<file path="src/rtl/bp_fe_bp_gselect_pkg.sv">
// Shared types and helpers for the gselect front-end controller.
// The widths here must match the parameters the controller is built with.
package bp_fe_bp_gselect_pkg;

   localparam int BHT_IDX_W = 9;
   localparam int GHIST_W   = 4;
   localparam int PC_W      = 32;

   typedef struct packed {
      logic [BHT_IDX_W-1:0] idx;
      logic                 pred;
      logic [GHIST_W-1:0]   ghr;
   } entry_t;

   localparam int ENTRY_W = $bits(entry_t);

   typedef enum logic {
      ST_IDLE   = 1'b0,
      ST_LOOKUP = 1'b1
   } state_t;

   function automatic logic [BHT_IDX_W-1:0] form_idx(input logic [PC_W-1:0]    pc,
                                                     input logic [GHIST_W-1:0] ghr);
      return {pc[BHT_IDX_W-GHIST_W+1:2], ghr};
   endfunction

   function automatic logic [GHIST_W-1:0] ghr_shift(input logic [GHIST_W-1:0] ghr,
                                                    input logic               dir);
      return {ghr[GHIST_W-2:0], dir};
   endfunction

endpackage

</file>
<file path="src/rtl/bp_fe_bp_inflight_fifo.sv">
// In-order queue of in-flight branches with a synchronous clear input.
// Latency: enqueued data is visible at the head one cycle later.
// Backpressure: enqueue is dropped when full unless a dequeue happens in the same cycle.
module bp_fe_bp_inflight_fifo #(
   parameter int WIDTH = 8,
   parameter int DEPTH = 8
) (
   input  logic                   i_clk,
   input  logic                   i_rst,
   input  logic                   i_clr,
   input  logic                   i_enq,
   input  logic [WIDTH-1:0]       i_enq_dat,
   input  logic                   i_deq,
   output logic [WIDTH-1:0]       o_head_dat,
   output logic                   o_full,
   output logic                   o_empty,
   output logic [$clog2(DEPTH):0] o_count
);

   localparam int PTR_W = $clog2(DEPTH);
   localparam int CNT_W = PTR_W + 1;

   logic [WIDTH-1:0] r_mem [DEPTH];
   logic [PTR_W-1:0] r_wptr;
   logic [PTR_W-1:0] r_rptr;
   logic [CNT_W-1:0] r_count;
   logic             w_enq;
   logic             w_deq;

   assign o_full     = (r_count == CNT_W'(DEPTH));
   assign o_empty    = (r_count == '0);
   assign o_count    = r_count;
   assign o_head_dat = r_mem[r_rptr];
   assign w_deq      = i_deq & ~o_empty;
   assign w_enq      = i_enq & (~o_full | w_deq);

   // DEPTH is a power of two, so the pointers wrap naturally.
   always_ff @(posedge i_clk or posedge i_rst) begin
      if (i_rst) begin
         r_wptr  <= '0;
         r_rptr  <= '0;
         r_count <= '0;
      end else if (i_clr) begin
         r_wptr  <= '0;
         r_rptr  <= '0;
         r_count <= '0;
      end else begin
         if (w_enq) r_wptr <= r_wptr + PTR_W'(1);
         if (w_deq) r_rptr <= r_rptr + PTR_W'(1);
         r_count <= r_count + CNT_W'(w_enq) - CNT_W'(w_deq);
      end
   end

   always_ff @(posedge i_clk) begin
      if (w_enq & ~i_clr) r_mem[r_wptr] <= i_enq_dat;
   end

endmodule

</file>
<file path="src/rtl/bp_fe_bp_gselect_ctrl.sv">
// Gselect read/update controller: speculative GHR, in-flight queue, mispredict repair (stats: BP_GSELECT_CTRL_STATS_EN).
// Latency: index same cycle, prediction next cycle; update/flush registered one cycle after resolve.
// Backpressure: fetch_ready_o low during LOOKUP or when the in-flight queue is full.
module bp_fe_bp_gselect_ctrl
   import bp_fe_bp_gselect_pkg::*;
#(
   parameter int bht_idx_width_p = 9,
   parameter int ghist_width_p   = 4,
   parameter int pc_width_p      = 32,
   parameter int fifo_els_p      = 8
) (
   input  logic                       clk_i,
   input  logic                       reset_i,
   input  logic                       fetch_v_i,
   input  logic [pc_width_p-1:0]      fetch_pc_i,
   output logic                       fetch_ready_o,
   output logic                       pred_v_o,
   output logic                       pred_taken_o,
   output logic                       r_v_o,
   output logic [bht_idx_width_p-1:0] idx_r_o,
   input  logic                       predict_i,
   input  logic                       resolve_v_i,
   input  logic                       resolve_taken_i,
   output logic                       flush_o,
   output logic                       w_v_o,
   output logic [bht_idx_width_p-1:0] idx_w_o,
   output logic                       correct_o,
   output logic                       err_resolve_empty_o
`ifdef BP_GSELECT_CTRL_STATS_EN
   ,
   output logic [31:0]                stat_branches_o,
   output logic [31:0]                stat_mispredicts_o
`endif
);

   localparam int CNT_W = $clog2(fifo_els_p) + 1;

   state_t                     r_state;
   logic [ghist_width_p-1:0]   r_ghr;
   logic [bht_idx_width_p-1:0] r_idx;
   logic                       r_w_v;
   logic [bht_idx_width_p-1:0] r_idx_w;
   logic                       r_correct;
   logic                       r_flush;
   logic                       r_err;

   entry_t                     w_head;
   entry_t                     w_enq_dat;
   logic [ENTRY_W-1:0]         w_head_raw;
   logic                       w_full;
   logic                       w_empty;
   logic [CNT_W-1:0]           w_count;
   logic                       w_accept;
   logic                       w_lookup;
   logic                       w_resolve;
   logic                       w_correct;
   logic                       w_mispred;
   logic                       w_enq;

   assign w_lookup      = (r_state == ST_LOOKUP);
   assign fetch_ready_o = (r_state == ST_IDLE) & ~w_full;
   assign w_accept      = fetch_v_i & fetch_ready_o;
   assign r_v_o         = w_accept;
   assign idx_r_o       = form_idx(fetch_pc_i, r_ghr);

   assign w_head    = entry_t'(w_head_raw);
   assign w_resolve = resolve_v_i & (w_count != '0);
   assign w_correct = (w_head.pred == resolve_taken_i);
   assign w_mispred = w_resolve & ~w_correct;

   // A mispredict in the LOOKUP cycle kills the lookup: it was indexed with wrong-path history.
   assign w_enq         = w_lookup & ~w_mispred;
   assign pred_v_o      = w_enq;
   assign pred_taken_o  = w_enq & predict_i;
   assign w_enq_dat.idx  = r_idx;
   assign w_enq_dat.pred = predict_i;
   assign w_enq_dat.ghr  = r_ghr;

   bp_fe_bp_inflight_fifo #(
      .WIDTH (ENTRY_W),
      .DEPTH (fifo_els_p)
   ) u_inflight (
      .i_clk      (clk_i),
      .i_rst      (reset_i),
      .i_clr      (w_mispred),
      .i_enq      (w_enq),
      .i_enq_dat  (w_enq_dat),
      .i_deq      (w_resolve),
      .o_head_dat (w_head_raw),
      .o_full     (w_full),
      .o_empty    (w_empty),
      .o_count    (w_count)
   );

   always_ff @(posedge clk_i or posedge reset_i) begin
      if (reset_i) begin
         r_state   <= ST_IDLE;
         r_ghr     <= '0;
         r_idx     <= '0;
         r_w_v     <= 1'b0;
         r_idx_w   <= '0;
         r_correct <= 1'b0;
         r_flush   <= 1'b0;
         r_err     <= 1'b0;
      end else begin
         case (r_state)
            ST_IDLE:   if (w_accept) r_state <= ST_LOOKUP;
            ST_LOOKUP: r_state <= ST_IDLE;
            default:   r_state <= ST_IDLE;
         endcase
         if (w_accept) r_idx <= idx_r_o;
         // Repair restarts history from the mispredicted branch's own snapshot.
         if (w_mispred)  r_ghr <= ghr_shift(w_head.ghr, resolve_taken_i);
         else if (w_enq) r_ghr <= ghr_shift(r_ghr, predict_i);
         r_w_v   <= w_resolve;
         r_flush <= w_mispred;
         if (w_resolve) begin
            r_idx_w   <= w_head.idx;
            r_correct <= w_correct;
         end
         if (resolve_v_i & w_empty) r_err <= 1'b1;
      end
   end

   assign w_v_o               = r_w_v;
   assign idx_w_o             = r_idx_w;
   assign correct_o           = r_correct;
   assign flush_o             = r_flush;
   assign err_resolve_empty_o = r_err;

`ifdef BP_GSELECT_CTRL_STATS_EN
   logic [31:0] r_stat_br;
   logic [31:0] r_stat_mp;

   always_ff @(posedge clk_i or posedge reset_i) begin
      if (reset_i) begin
         r_stat_br <= '0;
         r_stat_mp <= '0;
      end else if (r_w_v) begin
         if (r_stat_br != '1) r_stat_br <= r_stat_br + 32'd1;
         if (~r_correct && (r_stat_mp != '1)) r_stat_mp <= r_stat_mp + 32'd1;
      end
   end

   assign stat_branches_o    = r_stat_br;
   assign stat_mispredicts_o = r_stat_mp;
`endif

endmodule
</file>
<file path="config.mk">
export PLATFORM = ihp-sg13g2
export DESIGN_NAME = bp_fe_bp_gselect_ctrl
export DESIGN_NICKNAME = d
export VERILOG_FILES = /design/src/rtl/bp_fe_bp_gselect_pkg.sv /design/src/rtl/bp_fe_bp_inflight_fifo.sv /design/src/rtl/bp_fe_bp_gselect_ctrl.sv
export SDC_FILE = /design/constraint.sdc
export NUM_CORES = 1
export LEC_CHECK = 0
export ABC_AREA = 1
export BUFFER_PORTS_ARGS = -buffer_cell sg13g2_buf_2
export CAP_MARGIN = 20
export CORE_ASPECT_RATIO = 1.4
export CORE_MARGIN = 17
export CORE_UTILIZATION = 50
export DETAILED_ROUTE_END_ITERATION = 8
export MAX_ROUTING_LAYER = Metal4
export PLACE_DENSITY_LB_ADDON = 0.2
export SETUP_SLACK_MARGIN = 0.05
export SYNTH_ARGS = -nofsm -noshare
export SYNTH_HDL_FRONTEND = slang
export SYNTH_SLANG_ARGS = --single-unit
</file>
<file path="constraint.sdc">
create_clock -name clk_i -period 1.7 [get_ports clk_i]
set_input_delay 0.085 -clock clk_i [delete_from_list [all_inputs] [get_ports clk_i]]
set_output_delay 0.085 -clock clk_i [all_outputs]
set_load 0.01 [all_outputs]
</file>
<file path="ihp-sg13g2_excerpts/config.mk">
# Some lines of ihp-sg13g2/config.mk
# A value set with ?= is a default, which the design's own settings replace.
export DONT_USE_CELLS += \
sg13g2_lgcp_1 \
sg13g2_sighold \
sg13g2_slgcp_1 \
sg13g2_dfrbp_2
export IO_PLACER_V ?= Metal2
export IO_PLACER_H ?= Metal3
export MIN_ROUTING_LAYER    ?= Metal2
export MAX_ROUTING_LAYER    ?= Metal5
</file>
<file path="ihp-sg13g2_excerpts/tech.lef">
# Some lines of ihp-sg13g2/lef/sg13g2_tech.lef
LAYER Metal1
  TYPE ROUTING ;
  DIRECTION HORIZONTAL ;
  PITCH 0.42 ;
  WIDTH 0.16 ;
END Metal1
LAYER Metal2
  TYPE ROUTING ;
  DIRECTION VERTICAL ;
  PITCH 0.48 ;
  WIDTH 0.20 ;
END Metal2
LAYER Metal3
  TYPE ROUTING ;
  DIRECTION HORIZONTAL ;
  PITCH 0.42 ;
  WIDTH 0.20 ;
END Metal3
LAYER Metal4
  TYPE ROUTING ;
  DIRECTION VERTICAL ;
  PITCH 0.48 ;
  WIDTH 0.20 ;
END Metal4
LAYER Metal5
  TYPE ROUTING ;
  DIRECTION HORIZONTAL ;
  PITCH 0.42 ;
  WIDTH 0.20 ;
END Metal5
# Some lines of ihp-sg13g2/lef/sg13g2_stdcell.lef
SITE CoreSite
  CLASS CORE ;
  SIZE 0.48 BY 3.78 ;
END CoreSite
</file>
<file path="ihp-sg13g2_excerpts/setRC.tcl">
# Some lines of ihp-sg13g2/setRC.tcl
# Resistance in kohm and capacitance in pF, per um of wire. Final timing uses extracted values instead.
set_layer_rc -layer Metal2 -resistance 2.53519E-03 -capacitance 1.69121E-04
set_layer_rc -layer Metal3 -resistance 1.54329E-03 -capacitance 1.82832E-04
set_layer_rc -layer Metal4 -resistance 6.31424E-04 -capacitance 1.66454E-04
set_layer_rc -layer Metal5 -resistance 6.84051E-04 -capacitance 8.57431E-05
set_wire_rc -signal -resistance 2.07259E-03 -capacitance 1.73072E-04
set_wire_rc -clock -resistance 2.48603E-03 -capacitance 1.44812E-04
</file>
<file path="ihp-sg13g2_excerpts/cells.lib">
/* An excerpt, not the whole library; the values are those that the flow read. It holds, for a
   selection of cell families, the type with the most instances after synthesis (run 1). Some cells
   of the worst setup path after layout (run 1) are included. Some of that path's arcs have their
   delay table, in full. Further tables are examples, with their first few index points only. Other
   cells, attributes and tables are omitted. */
/* ihp-sg13g2/lib/sg13g2_stdcell_typ_1p20V_25C.lib */
library (sg13g2_stdcell_typ_1p20V_25C) {
  delay_model : table_lookup;
  capacitive_load_unit (1,pf);
  leakage_power_unit : "1pW";
  time_unit : "1ns";
  voltage_unit : "1V";
  nom_temperature : 25;
  nom_voltage : 1.2;
  operating_conditions (sg13g2_stdcell_typ_1p20V_25C) {
    process : 1;
    temperature : 25;
    voltage : 1.2;
  }
  power_lut_template (POWER_7x7ds1) {
    variable_1 : input_transition_time;
    variable_2 : total_output_net_capacitance;
  }
  lu_table_template (TIMING_DELAY_7x7ds1) {
    variable_1 : input_net_transition;
    variable_2 : total_output_net_capacitance;
  }
  power_lut_template (passive_POWER_7x1ds1) {
    variable_1 : input_transition_time;
  }
  cell (sg13g2_buf_8) {
    area : 23.5872;
    pin (X) {
      direction : "output";
      function : "A";
      timing () {
        related_pin : "A";
        timing_sense : positive_unate;
        timing_type : combinational;
        cell_fall (TIMING_DELAY_7x7ds1) {
          index_1 ("0.0186, 0.0966, 0.174, 0.3294, 0.6408, 1.263, 2.5074");
          index_2 ("0.001, 0.1872, 0.312, 0.5184, 0.864, 1.44, 2.4");
          values ( \
            "0.0630408, 0.128584, 0.164302, 0.222447, 0.319423, 0.480942, 0.749679", \
            "0.100198, 0.166951, 0.202729, 0.260967, 0.357986, 0.519298, 0.787991", \
            "0.124937, 0.193854, 0.229647, 0.287936, 0.384826, 0.546217, 0.814808", \
            "0.160674, 0.234479, 0.270332, 0.328381, 0.425315, 0.58644, 0.855168", \
            "0.209615, 0.292884, 0.329405, 0.386781, 0.483137, 0.643491, 0.912004", \
            "0.270826, 0.368124, 0.405768, 0.465241, 0.5607, 0.720198, 0.98756", \
            "0.347584, 0.465706, 0.509064, 0.569767, 0.666411, 0.82741, 1.09411" \
          );
        }
      }
    }
    pin (A) {
      direction : "input";
      capacitance : 0.00856578;
    }
  }
  cell (sg13g2_dfrbpq_1) {
    area : 48.9888;
    cell_leakage_power : 510.516;
    pin (Q) {
      direction : "output";
      function : "IQ";
    }
    pin (CLK) {
      direction : "input";
      capacitance : 0.00276968;
      internal_power () {
        rise_power (passive_POWER_7x1ds1) {
          index_1 ("0.0186, 0.0966");
          values ( \
            "0.0110468, 0.0106605" \
          );
        }
      }
    }
    pin (D) {
      direction : "input";
      capacitance : 0.00141962;
    }
    pin (RESET_B) {
      direction : "input";
      capacitance : 0.00508666;
    }
    ff (IQ,IQN) {
      clear : "RESET_B'";
      clocked_on : "CLK";
      next_state : "D";
    }
  }
  cell (sg13g2_inv_2) {
    area : 7.2576;
    pin (Y) {
      direction : "output";
      function : "!(A)";
      timing () {
        related_pin : "A";
        timing_sense : negative_unate;
        timing_type : combinational;
        cell_fall (TIMING_DELAY_7x7ds1) {
          index_1 ("0.0186, 0.0966, 0.174, 0.3294, 0.6408, 1.263, 2.5074");
          index_2 ("0.001, 0.0468, 0.078, 0.1296, 0.216, 0.36, 0.6");
          values ( \
            "0.0173028, 0.0716669, 0.106156, 0.163123, 0.258475, 0.417396, 0.68226", \
            "0.0342181, 0.117249, 0.15504, 0.213225, 0.308645, 0.46743, 0.732307", \
            "0.0429622, 0.15119, 0.195612, 0.259395, 0.357625, 0.516723, 0.781222", \
            "0.0539328, 0.201876, 0.259013, 0.336465, 0.4471, 0.613105, 0.878538", \
            "0.0687964, 0.27678, 0.354385, 0.456963, 0.594909, 0.787725, 1.07158", \
            "0.0883517, 0.380479, 0.491683, 0.632519, 0.819937, 1.06572, 1.40555", \
            "0.113438, 0.515765, 0.676644, 0.88139, 1.14059, 1.48104, 1.92428" \
          );
        }
      }
    }
    pin (A) {
      direction : "input";
      capacitance : 0.00567488;
    }
  }
  cell (sg13g2_mux2_1) {
    area : 18.144;
    cell_leakage_power : 246.339;
    pin (X) {
      direction : "output";
      function : "(!S*A0)+(S*A1)";
      internal_power () {
        related_pin : "S";
        rise_power (POWER_7x7ds1) {
          index_1 ("0.0186, 0.0966, 0.174");
          index_2 ("0.001, 0.0234");
          values ( \
            "0.00907677, 0.00945737", \
            "0.00898543, 0.00934673", \
            "0.00895423, 0.00924473" \
          );
        }
      }
    }
    pin (A0) {
      direction : "input";
      capacitance : 0.00278055;
    }
    pin (A1) {
      direction : "input";
      capacitance : 0.00288461;
    }
    pin (S) {
      direction : "input";
      capacitance : 0.00505031;
    }
  }
  cell (sg13g2_nand3_1) {
    area : 9.072;
    cell_leakage_power : 87.1848;
    pin (Y) {
      direction : "output";
      function : "!(A*B*C)";
    }
    pin (A) {
      direction : "input";
      capacitance : 0.00287977;
    }
    pin (B) {
      direction : "input";
      capacitance : 0.00300949;
    }
    pin (C) {
      direction : "input";
      capacitance : 0.00297917;
    }
  }
  cell (sg13g2_nor2_2) {
    area : 10.8864;
    pin (Y) {
      direction : "output";
      function : "!(A+B)";
      timing () {
        related_pin : "A";
        timing_sense : negative_unate;
        timing_type : combinational;
        cell_fall (TIMING_DELAY_7x7ds1) {
          index_1 ("0.0186, 0.0966, 0.174, 0.3294, 0.6408, 1.263, 2.5074");
          index_2 ("0.001, 0.0234, 0.039, 0.0648, 0.108, 0.18, 0.3");
          values ( \
            "0.0236448, 0.0508169, 0.0683908, 0.097183, 0.145152, 0.224997, 0.357875", \
            "0.0488899, 0.091966, 0.11369, 0.145627, 0.195128, 0.275196, 0.407952", \
            "0.0630889, 0.119788, 0.147083, 0.184969, 0.24015, 0.323685, 0.457255", \
            "0.0821447, 0.160538, 0.196736, 0.246165, 0.313683, 0.409898, 0.552432", \
            "0.107761, 0.21851, 0.269656, 0.336558, 0.427792, 0.549322, 0.718819", \
            "0.140389, 0.295625, 0.369342, 0.466302, 0.592059, 0.759088, 0.979223", \
            "0.180284, 0.392225, 0.497334, 0.637543, 0.821696, 1.05597, 1.36156" \
          );
        }
      }
    }
    pin (A) {
      direction : "input";
      capacitance : 0.00580332;
    }
    pin (B) {
      direction : "input";
      capacitance : 0.00560432;
    }
  }
}
</file>
== After elaboration in Yosys (flattened, before gate mapping) ==
Memory sizes are Yosys's and may differ from the RTL's.
Index checks and enable logic that the tools add are counted.
Word-level totals
  logic and storage cells: 50
  input port bits: 38
  bits in latches: 0
  bits in writable memories: 112
  register bits after elaboration: 37
  output and inout port bits: 26
  bits in read-only memories: 0
  memories: 1
Memories
  u_inflight.r_mem: words 8, width 14, rd ports 1, clocked after Yosys merged registers in 0, wr ports 1, line bp_fe_bp_inflight_fifo.sv:23  | logic [WIDTH-1:0] r_mem [DEPTH];
Operators by class
  bitwise gates (word level): 16
  shift operators: 0
  divide/modulo/power cells: 0
  muxes and demuxes: 11
  equal/unequal tests: 2
  $lt $le $gt $ge: 0
  $mul: 0
  add/sub/neg operators: 4
  reductions and logical operators: 5
Operators by type and width (number)
  3-bit two-way mux: 4
  4-bit two-way mux: 3
  1-bit AND: 10
  3-bit by 1-bit adder with 3-bit output (second input constant): 2
  2-bit nonzero test: 3
  1-bit NOT: 5
  4-bit by 1-bit adder with 4-bit output: 1
  4-bit equality test (second input constant): 1
  4-bit zero test: 1
  4-bit nonzero test: 1
  4-bit by 1-bit subtractor with 4-bit output: 1
  1-bit two-way mux: 3
  1-bit one-hot mux with 2 select lines: 1
  1-bit equality test: 1
  1-bit OR: 1

== Depth between registers and ports, before layout ==
Gate-level depths: netlist (run 1).
An unclocked memory read counts as a cell.
  word-level depth: 10
  gate-level depth with buffers: 16
  mapped depth without buffers: 14

== Cells and area by module ==
From an unflattened synthesis (run 1), not the netlist that was laid out.
Unflattened totals
  cells, all modules: 780
  area, all modules: 12983.8 µm²
By module, submodules not included
  bp_fe_bp_inflight_fifo: sequential area each 5976.6 µm², times used 1, area an instance 10955.3 µm², cells an instance 689
  bp_fe_bp_gselect_ctrl: sequential area each 1322.7 µm², times used 1, area an instance 2028.5 µm², cells an instance 91

== Worst setup path before layout (run 1) ==
Ideal clock, no wire load.
  path kind: reg2reg
  from: register u_inflight.r_rptr[0]
  to: memory u_inflight.r_mem[7][12] in the netlist's numbering
  data required time: 1.582 ns
  arrival: 1.366 ns
  stages on the path, launching flop included: 16
  path slack: 0.216 ns
  library setup time: 0.118 ns
  period minus slack after synthesis: 1.484 ns
  buffers on the path: 3
  path through: dfrbpq_1 > inv_2 > buf_8 > nand2b_1 > nand3_1 > nand2_1 > nand2_1 > nand2_1 > nand3_1 > nor2_2 > inv_2 > nor2_2 > nand2b_1 > buf_4 > buf_4 > mux2_1
On the way
  word-level cells in the longest chain between the ends: 10
Ends and longest elaborated chain
  from (decl): line bp_fe_bp_inflight_fifo.sv:25  | logic [PTR_W-1:0] r_rptr;
  from (signal assigned): line bp_fe_bp_inflight_fifo.sv:49  | if (w_deq) r_rptr <= r_rptr + PTR_W'(1);
  memory 8 x 14 bit (*)
  1-bit equality test (*): line bp_fe_bp_gselect_ctrl.sv:68  | assign w_correct = (w_head.pred == resolve_taken_i);
  1-bit NOT (*): line bp_fe_bp_gselect_ctrl.sv:69  | assign w_mispred = w_resolve & ~w_correct;
  1-bit AND (*): line bp_fe_bp_gselect_ctrl.sv:69
  1-bit NOT (*): line bp_fe_bp_inflight_fifo.sv:55, bp_fe_bp_gselect_ctrl.sv:72
  1-bit AND: line bp_fe_bp_gselect_ctrl.sv:72  | assign w_enq = w_lookup & ~w_mispred;
  1-bit AND: line bp_fe_bp_inflight_fifo.sv:35  | assign w_enq = i_enq & (~o_full | w_deq);
  1-bit AND (*): line bp_fe_bp_inflight_fifo.sv:55  | if (w_enq & ~i_clr) r_mem[r_wptr] <= i_enq_dat;
  1-bit two-way mux (*): line bp_fe_bp_inflight_fifo.sv:55
  1-bit two-way mux (not written as such) (*): line bp_fe_bp_inflight_fifo.sv:55
  to (decl): line bp_fe_bp_inflight_fifo.sv:23
Mark *: on every way between the ends. The rest lies on a longest branch, timed or not.

== Worst setup path after layout (run 1) ==
  from: register u_inflight.r_rptr[0]
  to: memory u_inflight.r_mem[3][12] in the netlist's numbering
The elaborated chain is that of the path after synthesis.

== Cells and area after synthesis (run 1), for the excerpt's cell types ==
Instances and area
  dfrbpq_1: number 141, total area 6907.4 µm²
  mux2_1: number 103, total area 1868.8 µm²
  nand3_1: number 64, total area 580.6 µm²
  inv_2: number 5, total area 36.3 µm²
  buf_8: number 4, total area 94.3 µm²
  nor2_2: number 4, total area 43.5 µm²
  types not in the excerpt (18): number 274, total area 2314.9 µm²
  total: number 595, total area 11846.0 µm²

== Worst setup path after layout (run 1), arc by arc ==
Loads are pin plus wire capacitance. Wire resistance can move a delay away from a plain table lookup.
Launch
  path kind: reg2reg
  launch clock arrival: 0.3647 ns
Arcs
  dfrbpq_2: arc CLK->Q, edges rise->fall, wire delay to the input 0.0000 ns, input transition 0.0241 ns, fanout 2, output load 0.0239 pF, cell delay 0.2005 ns
  inv_4: arc A->Y, edges fall->rise, wire delay to the input 0.0003 ns, input transition 0.0492 ns, fanout 6, output load 0.0362 pF, cell delay 0.0518 ns
  nand2_2: arc A->Y, edges rise->fall, wire delay to the input 0.0005 ns, input transition 0.0479 ns, fanout 2, output load 0.0089 pF, cell delay 0.0542 ns
  nor2b_1: arc A->Y, edges fall->rise, wire delay to the input 0.0001 ns, input transition 0.0434 ns, fanout 1, output load 0.0107 pF, cell delay 0.1018 ns
  nor2_2: arc A->Y, edges rise->fall, wire delay to the input 0.0002 ns, input transition 0.1060 ns, fanout 1, output load 0.0092 pF, cell delay 0.0670 ns
  nand2_2: arc A->Y, edges fall->rise, wire delay to the input 0.0001 ns, input transition 0.0409 ns, fanout 2, output load 0.0139 pF, cell delay 0.0462 ns
  nand2_2: arc A->Y, edges rise->fall, wire delay to the input 0.0002 ns, input transition 0.0501 ns, fanout 1, output load 0.0114 pF, cell delay 0.0609 ns
  nand2_2: arc A->Y, edges fall->rise, wire delay to the input 0.0002 ns, input transition 0.0492 ns, fanout 2, output load 0.0077 pF, cell delay 0.0388 ns
  nand3_1: arc B->Y, edges rise->fall, wire delay to the input 0.0001 ns, input transition 0.0310 ns, fanout 2, output load 0.0094 pF, cell delay 0.1086 ns
  nor2_2: arc A->Y, edges fall->rise, wire delay to the input 0.0001 ns, input transition 0.1009 ns, fanout 3, output load 0.0190 pF, cell delay 0.1234 ns
  inv_2: arc A->Y, edges rise->fall, wire delay to the input 0.0002 ns, input transition 0.0983 ns, fanout 2, output load 0.0109 pF, cell delay 0.0524 ns
  nor2_2: arc A->Y, edges fall->rise, wire delay to the input 0.0001 ns, input transition 0.0351 ns, fanout 3, output load 0.0223 pF, cell delay 0.1092 ns
  buf_8: arc A->X, edges rise->rise, wire delay to the input 0.0005 ns, input transition 0.1124 ns, fanout 3, output load 0.0199 pF, cell delay 0.1062 ns
  nand2_2: arc A->Y, edges rise->fall, wire delay to the input 0.0001 ns, input transition 0.0275 ns, fanout 3, output load 0.0357 pF, cell delay 0.1078 ns
  buf_8: arc A->X, edges fall->fall, wire delay to the input 0.0006 ns, input transition 0.1322 ns, fanout 7, output load 0.0590 pF, cell delay 0.1317 ns
  mux2_1: arc S->X, edges fall->rise, wire delay to the input 0.0021 ns, input transition 0.0401 ns, fanout 1, output load 0.0045 pF, cell delay 0.1354 ns
At the end point
  arrival: 1.8660 ns
  data required time: 1.9473 ns
  path slack: 0.0813 ns

==> summary.txt, run 1 <==
Status
  – Outcome: finished, violations left
  – Failing checks: max-fanout violations

Detailed routing
  – First-pass DRT Iterations: 4
  – Routed wire length on Metal4: 714 µm
  – Routed Metal3 length: 8740 µm
  – Post-DR vias/cell: 5.72
  – DRT Metal2 WL: 12200 µm
  – First-iteration detailed-routing DRC count: 270
  – DRC errors left: 0
  – Post-detailed-route count of antenna-violating nets: 0
  – Total via count after detailed routing: 4813
  – Detail-routed net length per standard cell: 25.7 µm
  – Highest Signal Layer: Metal4
  – Detailed Route WL: around 22000 µm

Clock network
  – Clock root buffer: buf_8
  – Clock buffers created by TritonCTS: 49
  – Clock tree from TritonCTS: done
  – Longest Clk Path Bufs: 3
  – CTS HTree Levels: 5
  – Clk slew on worst S/H paths: roughly 0.030 ns
  – Worst skew pair latency: 0.37 ns
  – # clock sinks: around 140

Die
  – Core area: 0.0230 mm²
  – Die boundary height: 216 µm
  – Total I/O pin count: 64
  – Die Outline Area: 0.0355 mm²
  – Floorplan row count: 47
  – Initial core utilization: roughly half
  – DIE WIDTH: 164 µm
  – Number of well taps: 0

Timing
  – Worst-case setup margin in the final layout: 0.0813 ns
  – Count of final max-slew check failures: 0
  – Unrepaired setup endpoints after global routing: yes
  – Relative max-transition margin: 90.0%
  – Count of final setup violators: 0
  – Minimum clock period after layout: approximately 1.6 ns
  – Slew of the pin with the lowest slew margin: 0.250 ns
  – Final Hold Fails: 0
  – Max-fanout violation count: 1
  – Tcrit/Tclk final: approximately 95%
  – Max frequency: 618 MHz
  – Final clock skew: 0.00548 ns

Critical path
  – Type of element launching the critical path: flop
  – Delay of the slowest critical-path stage: approximately 0.20 ns
  – Critical path arrival: 1.87 ns
  – Largest fanout on the critical path: 7
  – Critical Path, Cell by Cell: inv_4 -> nand2_2 -> nor2b_1 -> nor2_2 -> nand2_2 -> nand2_2 -> nand2_2 -> nand3_1 -> nor2_2 -> inv_2 -> nor2_2 -> buf_8 -> nand2_2 -> buf_8 -> mux2_1
  – Dominant cell type by count on the critical path: nand2_2
  – CP max stage cell: dfrbpq_2
  – Required time worst endpoint: 1.95 ns
  – Critical path class: reg -> reg
  – Type of destination of the critical path: flop

Yosys
  – Part of the Yosys area used for sequential elements: 58.3%
  – Synth Warn #: 1
  – Dominant cells by area after synthesis: dfrbpq_1 (58%), mux2_1 (16%), nand3_1 (4.9%)
  – Synthesized area: between 0.01 and 0.015 mm²
  – Cell type with the largest total area after synthesis: dfrbpq_1
  – Count of different cell masters after synthesis: 24
  – Average size of a mapped cell: 19.9 µm²
  – Mapped Cells: between 500 and 600
  – Yosys reg bits: 141
  – Yosys top cell area share: between 50% and 60%

Placement
  – Count of buffers from port buffering: 36
  – Post-Place Worst Slack: 0.0170 ns
  – Dpl cell area: 0.0131 mm²
  – HPWL reported at the end of detailed placement: 15700 µm
  – RePlAce Congestion: about 0.6

Layout
  – Net total in the final layout: 869
  – Area of all placed cells without fillers: 0.0151 mm²
  – Antenna cells: 0
  – P&R area growth vs syn: 27.2%
  – Fraction of final layout cells sized beyond drive strength 1: about 16%

Power and ir drop
  – PD cells: a little over 900 mW/mm²
  – Pleak: 612 nW
  – Worst vdd ir: approximately 42 mV

Global routing
  – GRT Overall Usage: between 10% and 20%
  – Initial antenna violation count: 0
  – Vias in the first global route: 5102
  – Global-route wire length before repair: 34100 µm
  – Pin count of the biggest net entering global routing: 17
  – Overflow left after global routing: 0

Min path
  – Path class of the lowest-slack min-delay path: in -> reg

Run
  – Max-cap violations: 0
worst max-delay path, delay by kind of cell, from the launching register on:
kind | cells | cell delay, ns
buffers and inverters | 4 | 0.34
DFF | 1 | 0.20
muxes | 1 | 0.14
and+or+nand+nor | 10 | 0.82
flip-flops by register name, indices dropped and copies added (netlist names):
name,cells
correct_o,1
err_resolve_empty_o,1
flush_o,1
idx_w_o,9
r_ghr,4
r_idx,9
r_state,1
u_inflight.o_count,4
u_inflight.r_mem,104
u_inflight.r_rptr,3
u_inflight.r_wptr,3
w_v_o,1
cell families (layout without fill, tap and decap cells):
family                    Yosys count  after routing  share of synthesized area, %
muxes                             103            103                          15.8
other                               1            104                        0.0613
DFF                               141            141                          58.3
and+or+nand+nor                   199            199                          14.4
xor gates and xnor gates            4              4                         0.490
AOI/OAI and AO/OA                  66             66                          5.42
buffers and inverters              81            225                          5.56
synthesized netlist by cell type (all sizes together):
library cell / number
o21ai: 31
nand2b: 44
tiehi: 1
nand2: 54
nor2b: 7
inv: 35
xnor2: 2
mux2: 103
nor2: 24
a22oi: 7
nor3: 6
buf: 46
nand3: 64
a21oi: 22
a21o: 1
xor2: 2
a221oi: 5
dfrbpq: 141
final timing paths:
path | cells after the start | slack [ns] | startpoint | endpoint
max in group asynchronous | 5 | 0.77 | reset_i | r_ghr[3]$_DFFE_PP0P_
max reg2reg | 15 | 0.08 | u_inflight.r_rptr[0]$_DFFE_PP0P_ | u_inflight.r_mem[3][12]$_DFFE_PP_
min reg2reg | 2 | 0.29 | u_inflight.r_mem[4][2]$_DFFE_PP_ | u_inflight.r_mem[4][2]$_DFFE_PP_
max | 15 | 0.08 | u_inflight.r_rptr[0]$_DFFE_PP0P_ | u_inflight.r_mem[3][12]$_DFFE_PP_
min | 6 | 0.08 | resolve_taken_i | r_ghr[0]$_DFFE_PP0P_
min in group asynchronous | 3 | 0.38 | reset_i | u_inflight.o_count[3]$_DFF_PP0_
power by group:
group          switching [mW]  internal (mW)
clock                    1.18           2.81
sequential              0.480           6.31
combinational            1.66           1.53
repair_timing:
action	CTS	global route
hold endpoints to repair	11	0
setup buffers	0	4
gates resized for setup	3	33
setup endpoints to repair	35	109
hold buffers	9	0
pin swaps	0	8
stage by stage:
stage	std cells	hold WS, ns	power [mW]	utilization [%]	TNS (ns)
final	842	0.0782	14.0	65.5	0
after global routing	842	0.0794	14.6	65.5	-0.0763
after CTS	838	0.0669	13.9	64.6	0
after detailed placement	767	0.280	9.88	57.1	0
after global placement	767	0.276	9.76	57.1	0
after floorplan	698	0.207	8.89	-	0
final cells by class:
cell class              instances  area (µm²)
multi-input cells             372        4310
tie cells                     104         755
clock buffers                  49        1500
inverters                      35         203
clock inverters                13        70.8
flip-flops and latches        141        6910
fillers                      1091        7950
repair buffers                128        1320
routing by layer:
layer | up-vias | track usage (%)
Metal4 | 0 | 0.0246
Metal5 | - | -
Metal1 | 2511 | -
Metal3 | 103 | 12.6
Metal2 | 2199 | 21.9
cells in the final DEF, fill, tap and decap left out, types with 6 or more instances in the layout:
cell and n:
buf_8 44, inv_1 43, buf_1 57, dlygate4sd3_1 9, nand2_1 40, nor3_1 6, a21oi_1 22, nand2_2 14
dfrbpq_1 139, mux2_1 103, tiehi 104, nand2b_1 43, nand3_1 64, o21ai_1 31, a22oi_1 7, nor2_1 19
nor2b_1 7, buf_2 44, buf_16 16, buf_4 7
Note: power is estimated with default switching activity, not from simulation.
==> run 2: changes to the inputs <==
--- a/config.mk
+++ b/config.mk
@@ -8,7 +8,7 @@
 export ABC_AREA = 1
 export BUFFER_PORTS_ARGS = -buffer_cell sg13g2_buf_2
 export CAP_MARGIN = 20
-export CORE_ASPECT_RATIO = 1.4
+export CORE_ASPECT_RATIO = 1.5
 export CORE_MARGIN = 17
 export CORE_UTILIZATION = 50
 export DETAILED_ROUTE_END_ITERATION = 8
==> run 2 against run 1 <==
  * The run still ends with max-fanout violations unresolved
  * Setup slack better by 0.010 ns
  * Maximum frequency is 0.64% higher
  * First-iteration DRC count is 8.1% lower
  * Non-clock buffer count is 1 higher
  * Register-to-register slack hardly changed
  * Critical path depth is 1 lower
  * Sequential power hardly changed
  * Total power is 0.45% higher
  * Final cell count is 0.12% higher
==> summary.txt, run 2 (synthesized netlist as in run 1, its figures left out) <==
Clock network
  – Clock root buffer: buf_8
  – CTS HTree Levels: 5 (unchanged)
  – Clock tree from TritonCTS: done
  – # clock sinks: 141 (unchanged)
  – Worst skew pair latency: 0.37 ns (about the same)
  – Clk slew on worst S/H paths: 0.03 ns (about the same)
  – Longest Clk Path Bufs: 3 (unchanged)
  – Clock buffers created by TritonCTS: 49 (unchanged)

Run
  – Max-cap violations: 0 (unchanged)

Critical path
  – Dominant cell type by count on the critical path: nand2_2
  – CP max stage cell: dfrbpq_2
  – CP bufs+invs: 3 (-1)
  – Type of destination of the critical path: flop
  – Crit path max-delay family: simple AND/OR/NAND/NOR gates
  – Largest fanout on the critical path: 6 (-1)
  – Type of element launching the critical path: flop
  – Origin of the worst setup path: u_inflight.r_rptr[0]$_DFFE_PP0P_
  – Delay of the slowest critical-path stage: 0.21 ns (about the same)
  – R2R depth: 14 (-1)
  – Critical Path, Cell by Cell: buf_8 -> nand3_1 -> nand2_1 -> nor2_2 -> nand2_2 -> nand2_2 -> nand2_2 -> nand3_1 -> nor2_2 -> inv_2 -> nor2_2 -> nand2_2 -> buf_2 -> mux2_1
  – Slack of the worst reg-to-reg path: 0.09 ns (about the same)
  – Critical path class: reg -> reg
  – Critical register-to-register path endpoint: u_inflight.r_mem[5][5]$_DFFE_PP_
  – Startpoint of the lowest-slack register-to-register path: u_inflight.r_rptr[0]$_DFFE_PP0P_
  – Critical path arrival: 1.86 ns (about the same)
  – Required time worst endpoint: 1.95 ns (about the same)

Timing
  – Relative max-transition margin: 88.3% (-1.8 points)
  – Max frequency: 622 MHz (+0.64%)
  – Final Hold Fails: 0 (unchanged)
  – Tcrit/Tclk final: 94.6% (-0.61 points)
  – Slew of the pin with the lowest slew margin: 0.294 ns (+0.0444 ns)
  – Count of final setup violators: 0 (unchanged)
  – Minimum clock period after layout: 1.61 ns (-0.0103 ns)
  – Unrepaired setup endpoints after global routing: yes
  – Count of final max-slew check failures: 0 (unchanged)
  – Final clock skew: 0.0174 ns (+0.0119 ns)
  – Summed negative setup slack over all endpoints: 0 ns (unchanged)
  – Max-fanout violation count: 1 (unchanged)

Global routing
  – GRT Overall Usage: 12.2% (+0.62 points)
  – Vias in the first global route: 5061 (-0.80%)
  – Pin count of the biggest net entering global routing: 17 (unchanged)
  – Global-route wire length before repair: 35000 µm (+2.4%)
  – Initial antenna violation count: 0 (unchanged)
  – Overflow left after global routing: 0 (unchanged)

Die
  – Die boundary height: 223 µm (+3.0%)
  – Die Outline Area: 0.0355 mm² (+0.19%)
  – Number of well taps: 0 (unchanged)
  – Total I/O pin count: 64 (unchanged)
  – Initial core utilization: 51.1% (-0.40 points)
  – Core area: 0.0232 mm² (+0.78%)
  – Floorplan row count: 49 (+4.3%)
  – DIE WIDTH: 160 µm (-2.7%)

Min path
  – Path class of the lowest-slack min-delay path: in -> async

Layout
  – Top reg by flops: u_inflight.r_mem
  – Utilization after layout: 65.0% (-0.41 points)
  – Flip-flop count of the largest register, all copies and words added: 104 (unchanged)
  – P&R area growth vs syn: 27.4%
  – Most common cell after layout, fill and taps aside: dfrbpq_1
  – Fraction of final layout cells sized beyond drive strength 1: 17.1% (+0.69 points)
  – Net total in the final layout: 870 (+0.12%)
  – Area of all placed cells without fillers: 0.0151 mm² (+0.14%)
  – Most frequent cells in the layout: dfrbpq_1 (137), tiehi (104), mux2_1 (103), nand3_1 (64), buf_1 (58)
  – Antenna cells: 0 (unchanged)
  – Filler cell count: 1102 (+1.0%)

Detailed routing
  – Detailed Route WL: 22400 µm (+3.6%)
  – Post-detailed-route count of antenna-violating nets: 0 (unchanged)
  – Total via count after detailed routing: 4850 (+0.77%)
  – Detail-routed net length per standard cell: 26.6 µm (+3.5%)
  – DRC errors left: 0 (unchanged)
  – First-pass DRT Iterations: 4 (unchanged)
  – First-iteration detailed-routing DRC count: 248 (-8.1%)
  – Post-DR vias/cell: 5.75 (+0.65%)

Status
  – Failing checks: max-fanout violations
  – Outcome: finished, violations left

Power and ir drop
  – PD cells: 929 mW/mm² (+0.30%)
  – Worst vdd ir: 13.2 mV (-68%)
  – Pleak: 621 nW (+1.5%)

Placement
  – HPWL reported at the end of detailed placement: 15900 µm (+1.3%)
  – Count of buffers from port buffering: 36 (unchanged)
  – Dpl cell area: 0.0131 mm² (-0.48%)
  – RePlAce Congestion: 0.627 (+2.5%)
==> run 2: routing by layer <==
metal | share of wire, % | GRT usage, % | routed length [µm]
Metal2 | 57 | 24.3 | 12800
Metal3 | 39 | 12.2 | 8840
Metal4 | 3.4 | 0.208 | 756
Metal5 | 0 | - | 0
==> run 2: what timing repair did <==
item / 4_1_cts / 5_1_grt
setup buffers: 5 / 7
cloned: 0 / 0
pin swaps: 3 / 10
setup endpoints to repair: 73 / 99
hold buffers: 8 / 0
hold endpoints to repair: 8 / 0
resized for setup: 10 / 36
==> run 2: per-stage QoR <==
stage | power, mW | worst slack, ns | hold slack (ns) | cells
floorplan | 8.89 | 0.216 | 0.207 | 698
global placement | 9.74 | 0.0113 | 0.274 | 762
detailed placement | 9.88 | 0.000376 | 0.275 | 762
CTS | 14.0 | 0.0632 | 0.0255 | 837
global route | 14.7 | -0.0364 | 0.0573 | 843
finish | 14.0 | 0.0916 | 0.0623 | 843
==> run 2: power by group <==
| part | switching (mW) | internal [mW] |
|---|---|---|
| sequential | 0.476 | 6.32 |
| clock | 1.19 | 2.81 |
| combinational | 1.71 | 1.52 |
| total | 3.38 | 10.6 |
==> run 2: worst reg2reg max path: stages (launching register included) <==
cell      delay, ns
dfrbpq_2       0.21
buf_8          0.09
nand3_1        0.06
nand2_1        0.05
nor2_2         0.04
nand2_2        0.06
nand2_2        0.07
nand2_2        0.04
nand3_1        0.11
nor2_2         0.11
inv_2          0.05
nor2_2         0.14
nand2_2        0.16
buf_2          0.15
mux2_1         0.15
==> run 2: worst max path at each step <==
stage | end | slack, ns | depth (start not counted)
2_1_floorplan | u_inflight.r_mem[7][12]$_DFFE_PP_ | 0.22 | 15
3_3_place_gp | u_inflight.r_mem[7][7]$_DFFE_PP_ | 0.01 | 14
3_5_place_dp | u_inflight.r_mem[5][5]$_DFFE_PP_ | 0.0004 | 14
4_1_cts | u_inflight.r_mem[7][11]$_DFFE_PP_ | 0.06 | 14
5_1_grt | u_inflight.r_mem[4][13]$_DFFE_PP_ | -0.04 | 15
6_report | u_inflight.r_mem[5][5]$_DFFE_PP_ | 0.09 | 14
==> run 2: cell type report <==
class,count,area [µm²],share of cell area [%]
clock buffer,49,1500,9.97
sequential,141,6910,45.8
inverter,35,207,1.37
timing repair buffer,129,1320,8.75
multi-input combinational,372,4320,28.6
tie,104,755,5.00
clock inverter,13,70.8,0.469
==> run 3: changes to the inputs <==
--- a/config.mk
+++ b/config.mk
@@ -8,9 +8,11 @@
 export ABC_AREA = 1
 export BUFFER_PORTS_ARGS = -buffer_cell sg13g2_buf_2
 export CAP_MARGIN = 20
+export CELL_PAD_IN_SITES_DETAIL_PLACEMENT = 2
+export CELL_PAD_IN_SITES_GLOBAL_PLACEMENT = 2
 export CORE_ASPECT_RATIO = 1.5
 export CORE_MARGIN = 17
-export CORE_UTILIZATION = 50
+export CORE_UTILIZATION = 42
 export DETAILED_ROUTE_END_ITERATION = 8
 export MAX_ROUTING_LAYER = Metal4
 export PLACE_DENSITY_LB_ADDON = 0.2
==> run 3 against run 2 <==
  * The flow finishes with violations (max-fanout violations, negative setup slack)
  * Global-route usage shrank 0.35 points
  * Sequential cell count is the same
  * Total power grew 2.6%
  * Non-clock buffer count increased by 15
  * Critical path type unchanged
  * Largest cell class unchanged
  * Highest routed layer unchanged
==> summary.txt, run 3 (synthesized netlist as in run 1, its figures left out) <==
Layout
  – Fraction of final layout cells sized beyond drive strength 1: 16.9% (-0.18 points)
  – Count of non-filler cells in the finished layout: 858 (+1.8%)
  – Sequential Area: 0.00691 mm² (unchanged)
  – Most frequent cells in the layout: dfrbpq_1 (137), tiehi (104), mux2_1 (103), buf_1 (71), nand3_1 (64)
  – Most common cell after layout, fill and taps aside: dfrbpq_1
  – Antenna cells: 0 (unchanged)
  – Filler cell count: 1609 (+46%)
  – Utilization after layout: 55.6% (-9.5 points)
  – Total area of multi-input combinational cells: 0.00431 mm² (-0.17%)
  – Net total in the final layout: 885 (+1.7%)
  – P&R area growth vs syn: 28.6%
  – Top reg by flops: u_inflight.r_mem
  – Flip-flop count of the largest register, all copies and words added: 104 (unchanged)

Placement
  – RePlAce Congestion: 0.590 (-6.0%)
  – Post-Place Worst Slack: 0.00662 ns (+0.00624 ns)
  – Placed cells: 759 (-0.39%)
  – Count of buffers from port buffering: 36 (unchanged)
  – HPWL reported at the end of detailed placement: 18600 µm (+17%)

Power and ir drop
  – Switching portion of total power: 25.6% (+1.5 points)
  – Worst vdd ir: 13.6 mV (+2.8%)
  – Internal Dissipation: 10.7 mW (+0.53%)
  – Pleak: 854 nW (+37%)
  – Flop pwr share: 47.6% (-0.8 points)
  – Share of power burned in combinational logic: 24.2% (+1.2 points)
  – Fraction of power consumed by the clock network: 28.2% (-0.3 points)
  – Power Total: 14.4 mW (+2.6%)
  – Power spent charging and discharging nets: 3.69 mW (+9.1%)
  – PD cells: 945 mW/mm² (+1.7%)

Global routing
  – GRT Overall Usage: 11.9% (-0.35 points)
  – Pin count of the biggest net entering global routing: 17 (unchanged)
  – Initial antenna violation count: 0 (unchanged)
  – Overflow left after global routing: 0 (unchanged)
  – Vias in the first global route: 5366 (+6.0%)
  – Global-route wire length before repair: 40000 µm (+14%)

Detailed routing
  – DRT Metal2 WL: 17100 µm (+34%)
  – Detailed Route WL: 27800 µm (+24%)
  – Post-DR vias/cell: 5.91 (+2.7%)
  – Detail-routed net length per standard cell: 32.4 µm (+22%)
  – Routed Metal3 length: 10100 µm (+14%)
  – Post-detailed-route count of antenna-violating nets: 0 (unchanged)
  – DRC errors left: 0 (unchanged)
  – Total via count after detailed routing: 5068 (+4.5%)
  – First-pass DRT Iterations: 4 (unchanged)
  – First-iteration detailed-routing DRC count: 242 (-2.4%)
  – Routed wire length on Metal4: 624 µm (-17%)

Die
  – Floorplan row count: 53 (+8.2%)
  – Die boundary height: 240 µm (+7.7%)
  – Total I/O pin count: 64 (unchanged)
  – Die Outline Area: 0.0410 mm² (+15%)
  – DIE WIDTH: 171 µm (+7.2%)
  – Initial core utilization: 43.2% (-7.8 points)
  – Core area: 0.0274 mm² (+18%)
  – Number of well taps: 0 (unchanged)

Critical path
  – Largest fanout on the critical path: 6 (unchanged)
  – Type of element launching the critical path: flop
  – Required time worst endpoint: 1.93 ns (-0.02 ns)
  – Critical path arrival: 2.00 ns (+0.14 ns)
  – Critical path class: reg -> reg
  – CP max stage cell: dfrbpq_2
  – Type of destination of the critical path: flop
  – Delay of the slowest critical-path stage: 0.23 ns (+0.02 ns)
  – Critical Path, Cell by Cell: buf_2 -> buf_1 -> buf_1 -> buf_1 -> buf_1 -> buf_1 -> buf_1 -> buf_1 -> buf_1 -> buf_1 -> buf_1 -> buf_1 -> buf_1 -> buf_1 -> buf_1 -> buf_1 -> a21oi_1 -> nor3_1
  – CP bufs+invs: 16 (+13)
  – Dominant cell type by count on the critical path: buf_1
  – Crit path max-delay family: buffers and inverters

Timing
  – Slew of the pin with the lowest slew margin: 0.279 ns (-0.0154 ns)
  – Max-fanout violation count: 1 (unchanged)
  – Minimum clock period after layout: 1.77 ns (+0.157 ns)
  – Unrepaired setup endpoints after global routing: yes
  – Relative max-transition margin: 88.9% (+0.62 points)
  – Worst-case setup margin in the final layout: -0.0654 ns (-0.157 ns)
  – Tcrit/Tclk final: 104% (+9.2 points)
  – Max frequency: 566 MHz (-8.9%)
  – Count of final setup violators: 1 (+1)
  – Summed negative setup slack over all endpoints: -0.0654 ns (-0.0654 ns)
  – Count of final max-slew check failures: 0 (unchanged)
  – Final Hold Fails: 0 (unchanged)
  – Final clock skew: 0.00935 ns (-0.00806 ns)

Min path
  – Path class of the lowest-slack min-delay path: in -> reg

Clock network
  – Clk slew on worst S/H paths: 0.03 ns (about the same)
  – # clock sinks: 141 (unchanged)
  – Clock buffers created by TritonCTS: 49 (unchanged)
  – Longest Clk Path Bufs: 3 (unchanged)
  – Clock root buffer: buf_8
  – Worst skew pair latency: 0.37 ns (about the same)
  – Clock tree from TritonCTS: done
  – CTS HTree Levels: 5 (unchanged)

Status
  – Failing checks: max-fanout violations, negative setup slack
  – Outcome: finished, violations left

Run
  – Max-cap violations: 0 (unchanged)
-- run 3: cell types whose count changed in the layout (fill, tap and decap cells not counted), sizes merged --
| cell | delta |
|---|---|
| buf | +16 |
| dlygate4sd3 | -1 |
-- run 3: what timing repair did --
| action | 4_1_cts | 5_1_grt |
|---|---|---|
| pin swaps | 2 | 10 |
| endpoints found under the hold margin | 7 | 0 |
| setup buffers | 1 | 29 |
| endpoints found under the setup margin | 99 | 109 |
| gates resized for setup | 10 | 30 |
| hold buffers | 7 | 0 |
-- run 3: layout make-up --
type                    count  share of cell area, %
clock buffers              49                   9.87
repair buffers            144                   9.60
multi-input cells         372                   28.3
clock inverters            13                  0.464
tie cells                 104                   4.95
inverters                  35                   1.41
flip-flops and latches    141                   45.4
-- run 3: per-layer routing --
layer,share of wire [%],vias to the layer above,GRT usage [%]
Metal4,2.2,0,0
Metal1,-,2550,-
Metal3,36,70,11.4
Metal2,62,2448,24.3
Metal5,0,-,-
-- run 3: per-stage QoR --
step                      cell area (µm²)  hold slack, ns
after CTS                           14900          0.0562
after detailed placement            13100           0.283
final                               15200          0.0333
after global placement              13100           0.270
after global routing                15200          0.0672
after floorplan                     12600           0.207
-- run 3: final timing paths --
| path | startpoint | endpoint | slack, ns | depth (start not counted) |
|---|---|---|---|---|
| max | u_inflight.r_rptr[0]$_DFFE_PP0P_ | u_inflight.r_rptr[1]$_DFFE_PP0P_ | -0.07 | 18 |
| min | fetch_v_i | r_state$_DFF_PP0_ | 0.03 | 3 |
| max reg2reg | u_inflight.r_rptr[0]$_DFFE_PP0P_ | u_inflight.r_rptr[1]$_DFFE_PP0P_ | -0.07 | 18 |
| min reg2reg | u_inflight.r_mem[1][2]$_DFFE_PP_ | u_inflight.r_mem[1][2]$_DFFE_PP_ | 0.29 | 2 |
| max in group asynchronous | reset_i | idx_w_o[4]$_DFFE_PP0P_ | 1.25 | 3 |
| min in group asynchronous | reset_i | idx_w_o[8]$_DFFE_PP0P_ | 0.13 | 2 |
-- run 3: worst reg2reg max path, delay by kind of cell, from the launching register on --
family | cells | stage delay [ns]
AO/OA/AOI/OAI | 1 | 0.07
buffers and inverters | 16 | 1.21
flip-flops | 1 | 0.23
AND/OR/NAND/NOR | 1 | 0.11
-- run 3: power groups by stage --
stage / clock network [mW] / logic [mW] / registers [mW]
CTS: 4.07 / 3.26 / 6.83
detailed placement: 0 / 3.18 / 6.85
floorplan: 0 / 2.23 / 6.66
global route: 4.25 / 3.86 / 6.95
finish: 4.06 / 3.48 / 6.84
global placement: 0 / 3.03 / 6.79
